[src/rtl/serial_addsub_pkg.sv]
// Shared encodings and helpers for the bit-serial add/subtract unit.
// Holds the mode and FSM state encodings plus the signed-overflow rule.
package serial_addsub_pkg;

  localparam logic MODE_ADD = 1'b0;
  localparam logic MODE_SUB = 1'b1;

  typedef enum logic [1:0] {
    S_IDLE = 2'd0,
    S_RUN  = 2'd1,
    S_DONE = 2'd2
  } state_e;

  // The result MSB disagreeing with A's sign is only an overflow when the
  // effective operand signs agree (B's sign is flipped by subtraction).
  function automatic logic signed_ovf(input logic mode, input logic a_msb,
                                      input logic b_msb, input logic r_msb);
    logic signs_agree;
    signs_agree = (mode == MODE_SUB) ? (a_msb != b_msb) : (a_msb == b_msb);
    return signs_agree && (r_msb != a_msb);
  endfunction

endpackage

[src/rtl/addsub_bit_cell.sv]
// Combinational one-bit add/subtract cell: sum or difference bit plus the
// outgoing carry (add) or borrow (subtract).
module addsub_bit_cell
  import serial_addsub_pkg::*;
(
  input  logic ai,
  input  logic bi,
  input  logic cin,
  input  logic mode,
  output logic r,
  output logic cnext
);

  assign r = ai ^ bi ^ cin;

  always_comb begin
    cnext = 1'b0;
    if (mode == MODE_SUB) begin
      cnext = (~ai & bi) | (cin & ~(ai ^ bi));
    end else begin
      cnext = (ai & bi) | (cin & (ai ^ bi));
    end
  end

endmodule

[src/rtl/serial_addsub.sv]
// Bit-serial add/subtract: latches operands on start, processes one bit per
// clock LSB first, and publishes result/cout/ovf with a one-cycle done pulse.
module serial_addsub
  import serial_addsub_pkg::*;
#(
  parameter int WIDTH = 8
) (
  input  logic             clk,
  input  logic             rst,
  input  logic             start,
  input  logic             mode,
  input  logic [WIDTH-1:0] a,
  input  logic [WIDTH-1:0] b,
  output logic             busy,
  output logic             done,
  output logic [WIDTH-1:0] result,
  output logic             cout,
  output logic             ovf
);

  localparam int CW = (WIDTH > 1) ? $clog2(WIDTH) : 1;
  localparam logic [CW-1:0] CNT_LAST = CW'(WIDTH - 1);

  state_e           state_q, state_d;
  logic [CW-1:0]    cnt_q, cnt_d;
  logic [WIDTH-1:0] a_q, a_d;
  logic [WIDTH-1:0] b_q, b_d;
  logic [WIDTH-1:0] sh_q, sh_d;
  logic [WIDTH-1:0] result_q, result_d;
  logic             mode_q, mode_d;
  logic             c_q, c_d;
  logic             cout_q, cout_d;
  logic             ovf_q, ovf_d;

  logic             bit_r;
  logic             bit_cnext;
  logic [WIDTH-1:0] sh_next;

  addsub_bit_cell u_cell (
    .ai   (a_q[cnt_q]),
    .bi   (b_q[cnt_q]),
    .cin  (c_q),
    .mode (mode_q),
    .r    (bit_r),
    .cnext(bit_cnext)
  );

  // New bits enter at the MSB so that after WIDTH shifts bit 0 sits at the LSB.
  assign sh_next = {bit_r, sh_q[WIDTH-1:1]};

  always_comb begin
    state_d  = state_q;
    cnt_d    = cnt_q;
    a_d      = a_q;
    b_d      = b_q;
    sh_d     = sh_q;
    result_d = result_q;
    mode_d   = mode_q;
    c_d      = c_q;
    cout_d   = cout_q;
    ovf_d    = ovf_q;

    case (state_q)
      S_IDLE: begin
        if (start) begin
          a_d     = a;
          b_d     = b;
          mode_d  = mode;
          c_d     = 1'b0;
          cnt_d   = '0;
          sh_d    = '0;
          state_d = S_RUN;
        end
      end
      S_RUN: begin
        sh_d = sh_next;
        c_d  = bit_cnext;
        if (cnt_q == CNT_LAST) begin
          state_d  = S_DONE;
          result_d = sh_next;
          cout_d   = bit_cnext;
          ovf_d    = signed_ovf(mode_q, a_q[WIDTH-1], b_q[WIDTH-1], bit_r);
        end else begin
          cnt_d = cnt_q + CW'(1);
        end
      end
      S_DONE: begin
        state_d = S_IDLE;
      end
      default: begin
        state_d = S_IDLE;
      end
    endcase
  end

  always_ff @(posedge clk) begin
    if (rst) begin
      state_q  <= S_IDLE;
      cnt_q    <= '0;
      a_q      <= '0;
      b_q      <= '0;
      sh_q     <= '0;
      result_q <= '0;
      mode_q   <= 1'b0;
      c_q      <= 1'b0;
      cout_q   <= 1'b0;
      ovf_q    <= 1'b0;
    end else begin
      state_q  <= state_d;
      cnt_q    <= cnt_d;
      a_q      <= a_d;
      b_q      <= b_d;
      sh_q     <= sh_d;
      result_q <= result_d;
      mode_q   <= mode_d;
      c_q      <= c_d;
      cout_q   <= cout_d;
      ovf_q    <= ovf_d;
    end
  end

  assign busy   = (state_q == S_RUN);
  assign done   = (state_q == S_DONE);
  assign result = result_q;
  assign cout   = cout_q;
  assign ovf    = ovf_q;

endmodule

[config.mk]
export PLATFORM = asap7
export DESIGN_NAME = serial_addsub
export DESIGN_NICKNAME = d
export VERILOG_FILES = /design/src/rtl/serial_addsub_pkg.sv /design/src/rtl/addsub_bit_cell.sv /design/src/rtl/serial_addsub.sv
export SDC_FILE = /design/constraint.sdc
export NUM_CORES = 1
export LEC_CHECK = 0
export BUFFER_PORTS_ARGS = -buffer_cell BUFx2_ASAP7_75t_R
export CORE_UTILIZATION = 55
export CORNER = BC
export CTS_CLUSTER_DIAMETER = 25
export DETAILED_ROUTE_END_ITERATION = 7
export PLACE_DENSITY = 0.79
export SYNTH_ARGS = -nofsm -noshare
export SYNTH_HDL_FRONTEND = slang
export SYNTH_SLANG_ARGS = --single-unit
[constraint.sdc]
# times in ps, capacitances in fF
create_clock -name clk -period 240 [get_ports clk]
set_input_delay 48 -clock clk [delete_from_list [all_inputs] [get_ports clk]]
set_output_delay 48 -clock clk [all_outputs]
set_load 2 [all_outputs]
==> results of run 1 <==
layer usage:
metal | wire length (µm) | vias to the layer above | GRT usage (%) | share of wire, %
M1 | - | 750 | - | -
M2 | 180 | 985 | 16.50 | 40
M3 | 205 | 93 | 12.80 | 45
M4 | 40 | 26 | 3.177 | 8.9
M5 | 25 | 0 | 3.544 | 5.5
M6 | 0 | 0 | 0 | 0
M7 | 0 | - | 0 | 0
Yosys cell counts (all sizes together), types with 2 or more instances:
cell type and count:
AND2 13, AO21 9, AO211 2, AOI21 6, BUF 12, DFFHQN 40
INV 21, NAND2 25, NOR2 4, OA21 6, OA211 32, OAI21 3
OAI22 6, OR2 4, OR3 10, XNOR2 2
cell type report:
cell class | instances | area (µm²) | share of cell area (%)
inverters | 21 | 0.9185 | 2.926
clock buffers | 7 | 0.6707 | 2.137
flip-flops and latches | 40 | 11.66 | 37.16
well taps | 50 | 1.458 | 4.645
multi-input cells | 127 | 13.72 | 43.71
repair buffers | 39 | 2.960 | 9.429
power breakdown:
group / total, W / internal, W / leakage [nW] / switching, W
clock: 0.000139 / 0.0000616 / 0.489 / 0.0000771
sequential: 0.000273 / 0.000264 / 6.52 / 0.00000954
combinational: 0.0000931 / 0.0000484 / 13.2 / 0.0000446
state kept, by name (all words and copies together) (netlist names):
name and cells:
cnt_q 3, mode_q 1, cout 1, state_q 2, sh_q 7, ovf 1
c_q 1, b_q 8, a_q 8, result 8
stage by stage:
step | hold slack (ps) | setup WS (ps)
after floorplan | 43.96 | 31.67
after global placement | 45.63 | 22.39
after detailed placement | 45.78 | 14.88
after CTS | 24.11 | 8.329
after global routing | 23.03 | 7.046
final | 24.96 | 14.22
worst max-delay path: stages (launching register included):
cell and delay, ps:
DFFHQNx1 55, INVx1 27, OA211x2 36, OR3x1 25, OAI21x1 12, XNOR2x2 29, MAJx2 22, OAI21x1 9
worst paths after layout:
kind,from,to,slack [ps],depth (start not counted)
worst max-delay path,cnt_q[1]$_SDFFE_PP0P_,c_q$_SDFFE_PP0P_,14,7
worst min-delay path,rst,cnt_q[0]$_SDFFE_PP0P_,25,2
worst max register to register,cnt_q[1]$_SDFFE_PP0P_,c_q$_SDFFE_PP0P_,14,7
worst min register to register,result[7]$_SDFFE_PP0P_,result[7]$_SDFFE_PP0P_,47,2
kinds of logic after synthesis:
| kind of cell | after synthesis |
|---|---|
| buffers and inverters | 33 |
| xor gates and xnor gates | 3 |
| DFF | 40 |
| and+or+nand+nor | 59 |
| AOI/OAI and AO/OA | 64 |
| adders and majority gates | 1 |
==> summary.md, run 1 <==
| Metric | Value |
|---|---|
| Crit Path Category | `reg2reg` |
| Clock slew at the register clock pins of the worst setup and hold paths | `25 ps` |
| Prevailing post-synth register cell | `DFFHQNx1` |
| Leading area contributor after synthesis | `DFFHQNx1` |
| Final non-filler cell area | `31.39 µm²` |
| Number of setup buffers added after CTS | `0` |
| Wire length after detailed routing | `451 µm` |
| Seq/Total Area, Yosys | `42.76%` |
| Portion of synthesized cell area occupied by the leading cell type | `42.76%` |
| Most used cells in the layout excluding fill and tap cells | `DFFHQNx1, BUFx2, OA211x2` |
| Number of input and output port buffers inserted | `31` |
| Number of antenna-violating nets in the routed design | `0` |
| Initial core utilization | `between 50% and 60%` |
| Simple-gate share of the synthesized area | `between 20 and 25%` |
| Routability-driven placement congestion ratio | `0.5097` |
| Power after layout | `0.0005050 W` |
| Placed cell areas | `just over 30 µm²` |
| Leading cell types by total area after synthesis | `DFFHQNx1, OA211x2, NAND2x1` |
| Leakage | `20.26 nW` |
| Final setup skew | `about 2.9 ps` |
| Maximum clock frequency | `4.429 GHz` |
| Number of flip-flops and latches in the synthesized netlist | `40` |
| Max capacitance violation total | `0` |
| Capturing element type of the critical path | `flop` |
| Result of the run | `complete, no violations` |
| Clock tree from TritonCTS | `done` |
| Post-layout instance count excluding filler cells | `~280` |
| Initial DRT Pass Iterations | `4` |
| Number of buffers inserted during clock tree synthesis | `5` |
| Final core utilization | `about 67%` |
| Vias in the first global route | `1702` |
| Synthesized-area fraction occupied by xor and xnor cells | `1.817%` |
| Cts-stage hold buffer count | `0` |
| Synth Instances | `200` |
| Count of clock tree sinks | `40` |
| Synthesized area divided by synthesized cell count | `roughly 0.14 µm²` |
| Fraction of the mapped netlist area in adder cells | `0.4810%` |
| GRT Util Overall | `between 7 and 8%` |
| Worst vdd rail ir drop | `~2.7 mV` |
| Cell Rows | `25` |
| # IOs | `32` |
| Pwr dens | `16090 mW/mm²` |
| Full die area | `81.76 µm²` |
| Fraction of registers with async set/reset | `0%` |
| Resize count post-CTS | `0` |
| TNS Setup | `0 ps` |
| Filler Cell Count | `~230` |
| Worst relative slew slack | `76.59%` |
| RSZ-0062 raised after global routing | `no` |
| Combined area of all synthesized cells | `27.28 µm²` |
| Yosys warnings | `1` |
| Slew Limit Fails | `0` |
| Sum of net half-perimeters after detailed placement | `approximately 330 µm` |
| Hold Violations, Final | `0` |
| Maximum net fanout on the critical path | `7` |
| Via density | `6.528` |
| Area fraction in compound gates after synthesis | `between 20 and 30%` |
| Number of setup violations in the final report | `0` |
| Number of placed cells counting well taps | `274` |
| DRC violations left | `0` |
| Clk Latency, worst-skew pair | `38 ps` |
| Vert. Die Dim | `9.042 µm` |
| Type of origin of the critical path | `flop` |
| Worst hold path type | `in2reg` |
| Count of inserted antenna diode cells | `0` |
| Grt total ovfl | `0` |
| Fraction of final layout cells with drive strength greater than 1 | `46.58%` |
| CP arrival | `255 ps` |
| Pin count of the biggest net entering global routing | `32` |
| CTS Buffer Depth | `2` |
| Count of nets after finishing | `254` |
| Core Box Area | `between 40 and 50 µm²` |
| Die X-Extent | `9.042 µm` |
| Required time at the worst-slack endpoint | `269 ps` |
| First-pass GRT wire length | `740 µm` |
| Syn nets | `220` |
| Fraction of the cycle the final worst path needs | `94.08%` |
| Library cells used by synthesis | `27` |
| Largest family of logic cells by synthesized area | `compound AO/OA/AOI/OAI gates` |
| Commonest non-fill, non-tap cell in the layout | `DFFHQNx1` |
| H-Tree Depth | `2` |
| Wire length per cell | `1.588 µm` |
| Slew at the pin with the worst max-slew slack | `about 75 ps` |
| Detailed Route Iter0 Violations | `34` |
| Final critical path time including I/O delays and setup | `225.8 ps` |
| Buffer type at the clock tree root | `BUFx2` |
| Synthesis-to-finish area growth | `15.07%` |
| Count of vias placed by the detailed router | `1854` |
No activity file was read; power rests on OpenSTA's default activity.
==> run 2: changes to the inputs <==
Settings changed: CORE_UTILIZATION 55 to 25, PLACE_DENSITY 0.79 to not set.
==> summary.md, run 2 (same netlist as run 1, synthesis figures left out) <==
| Metric | Value |
|---|---|
| Result of the run | `complete, no violations (unchanged)` |
| Core Box Area | `106.4 µm² (was 47.02 µm²)` |
| Die X-Extent | `12.45 µm (was 9.042 µm)` |
| Max capacitance violation total | `0 (unchanged)` |
| Fraction of final layout cells with drive strength greater than 1 | `46.81% (was 46.58%)` |
| Number of input and output port buffers inserted | `31 (unchanged)` |
| First-pass GRT wire length | `796 µm (was 740 µm)` |
| Count of vias placed by the detailed router | `1842 (was 1854)` |
| PnR worst setup slack | `19.07 ps (was 14.22 ps)` |
| Wire length per cell | `1.576 µm (was 1.588 µm)` |
| Pin count of the biggest net entering global routing | `32 (unchanged)` |
| Wire length on M4 | `37 µm (was 40 µm)` |
| Capturing element type of the critical path | `flop (unchanged)` |
| Cts-stage hold buffer count | `0 (unchanged)` |
| Required time at the worst-slack endpoint | `270 ps (was 269 ps)` |
| Number of setup violations in the final report | `0 (unchanged)` |
| Maximum clock frequency | `4.526 GHz (was 4.429 GHz)` |
| M3 wire length | `214 µm (was 205 µm)` |
| Slew Limit Fails | `0 (unchanged)` |
| Slew at the pin with the worst max-slew slack | `71.25 ps (was 74.91 ps)` |
| Maximum net fanout on the critical path | `7 (unchanged)` |
| Multi-input logic area | `13.72 µm² (unchanged)` |
| Fraction of the cycle the final worst path needs | `92.05% (was 94.08%)` |
| Full die area | `154.9 µm² (was 81.76 µm²)` |
| Pwr dens | `15980 mW/mm² (was 16090 mW/mm²)` |
| Clock tree from TritonCTS | `done (unchanged)` |
| Vias in the first global route | `1750 (was 1702)` |
| Final non-filler cell area | `32.28 µm² (was 31.39 µm²)` |
| Resize count post-CTS | `0 (unchanged)` |
| CTS Buffer Depth | `2 (unchanged)` |
| Most used cells in the layout excluding fill and tap cells | `DFFHQNx1, BUFx2, OA211x2 (unchanged)` |
| TNS Setup | `0 ps (unchanged)` |
| Filler Cell Count | `501 (was 229)` |
| Via density | `5.923 (was 6.528)` |
| RSZ-0062 raised after global routing | `no (unchanged)` |
| Post-layout instance count excluding filler cells | `311 (was 284)` |
| Vert. Die Dim | `12.45 µm (was 9.042 µm)` |
| Buffer type at the clock tree root | `BUFx2 (unchanged)` |
| Worst Setup Slack post-DPL | `20.27 ps (was 14.88 ps)` |
| Initial DRT Pass Iterations | `4 (unchanged)` |
| Worst vdd rail ir drop | `3.771 mV (was 2.685 mV)` |
| Initial core utilization | `25.64% (was 58.02%)` |
| Routability-driven placement congestion ratio | `0.5278 (was 0.5097)` |
| Number of antenna-violating nets in the routed design | `0 (unchanged)` |
| Clock slew at the register clock pins of the worst setup and hold paths | `28 ps (was 25 ps)` |
| Cell Rows | `38 (was 25)` |
| Number of placed cells counting well taps | `301 (was 274)` |
| H-Tree Depth | `2 (unchanged)` |
| Final core utilization | `30.35% (was 66.76%)` |
| Sum of net half-perimeters after detailed placement | `361.5 µm (was 330.2 µm)` |
| Crit Path Category | `reg2reg (unchanged)` |
| Clk Latency, worst-skew pair | `40 ps (was 38 ps)` |
| Worst relative slew slack | `77.73% (was 76.59%)` |
| Detailed Route Iter0 Violations | `21 (was 34)` |
| GRT Util Overall | `3.999% (was 7.299%)` |
| Length of routed wiring on M2 | `218 µm (was 180 µm)` |
| Type of origin of the critical path | `flop (unchanged)` |
| DRC violations left | `0 (unchanged)` |
| Sequential cell area in the final layout | `11.66 µm² (unchanged)` |
| # IOs | `32 (unchanged)` |
| Number of buffers inserted during clock tree synthesis | `5 (unchanged)` |
| Leakage | `20.36 nW (was 20.26 nW)` |
| Count of clock tree sinks | `40 (unchanged)` |
| CP arrival | `251 ps (was 255 ps)` |
| Wire length after detailed routing | `490 µm (was 451 µm)` |
| Final critical path time including I/O delays and setup | `220.9 ps (was 225.8 ps)` |
| Commonest non-fill, non-tap cell in the layout | `DFFHQNx1 (unchanged)` |
| Synthesis-to-finish area growth | `18.33% (was 15.07%)` |
| Count of inserted antenna diode cells | `0 (unchanged)` |
| Final setup skew | `3.458 ps (was 2.925 ps)` |
| Hold Violations, Final | `0 (unchanged)` |
| Placed cell areas | `31.36 µm² (was 30.46 µm²)` |
| Worst hold path type | `in2reg (unchanged)` |
| Grt total ovfl | `0 (unchanged)` |
| Count of nets after finishing | `254 (unchanged)` |
| Flop-to-flop setup slack | `19 ps (was 14 ps)` |
-- run 2: changes by cell type in the layout (fill, tap and decap cells not counted) --
cell,change
BUFx3,-1
BUFx6f,+1
INVx3,+1
-- run 2: final timing paths --
| path | from | end | cells past startpoint |
|---|---|---|---|
| worst min register to register | result[7]$_SDFFE_PP0P_ | result[7]$_SDFFE_PP0P_ | 2 |
| worst max register to register | cnt_q[1]$_SDFFE_PP0P_ | c_q$_SDFFE_PP0P_ | 7 |
| worst min-delay path | rst | cnt_q[0]$_SDFFE_PP0P_ | 2 |
| worst max-delay path | cnt_q[1]$_SDFFE_PP0P_ | c_q$_SDFFE_PP0P_ | 7 |
-- run 2: through the flow --
step	hold WS, ps	total power, W
after CTS	24.83	0.0005172
final	24.88	0.0005159
after floorplan	43.96	0.0003605
after detailed placement	44.98	0.0003745
after global routing	23.63	0.0005313
after global placement	45.30	0.0003742
-- run 2: cell type report --
cell class	count	area share, %
Clock buffer	7	2.078
Clock inverter	1	0.2258
Inverter	21	2.846
Multi-Input combinational cell	127	42.50
Sequential cell	40	36.13
Tap cell	76	6.865
Timing Repair Buffer	39	9.350
-- run 2: routing by layer --
layer	vias to the layer above	GRT usage (%)	share of wire, %
M7	-	0	0
M6	0	0	0
M5	0	1.524	4.1
M4	19	1.395	7.6
M3	89	7.097	44
M2	983	9.687	44
M1	751	-	-
-- run 2: worst max-delay path, cell delays in order, from the launching register on --
cell	delay [ps]
DFFHQNx1	53
INVx1	25
OA211x2	36
OR3x1	25
OAI21x1	12
XNOR2x2	29
MAJx2	22
OAI21x1	9
-- run 2: repair_timing --
action                     4_1_cts  5_1_grt
setup buffers                    0        2
hold endpoints to repair         0        0
setup endpoints to repair        0        1
-- run 2: power breakdown --
part / switching, W / internal (W)
Clock: 0.0000860 / 0.0000641
Combinational: 0.0000421 / 0.0000486
Sequential: 0.0000113 / 0.000264
Total: 0.000139 / 0.000377
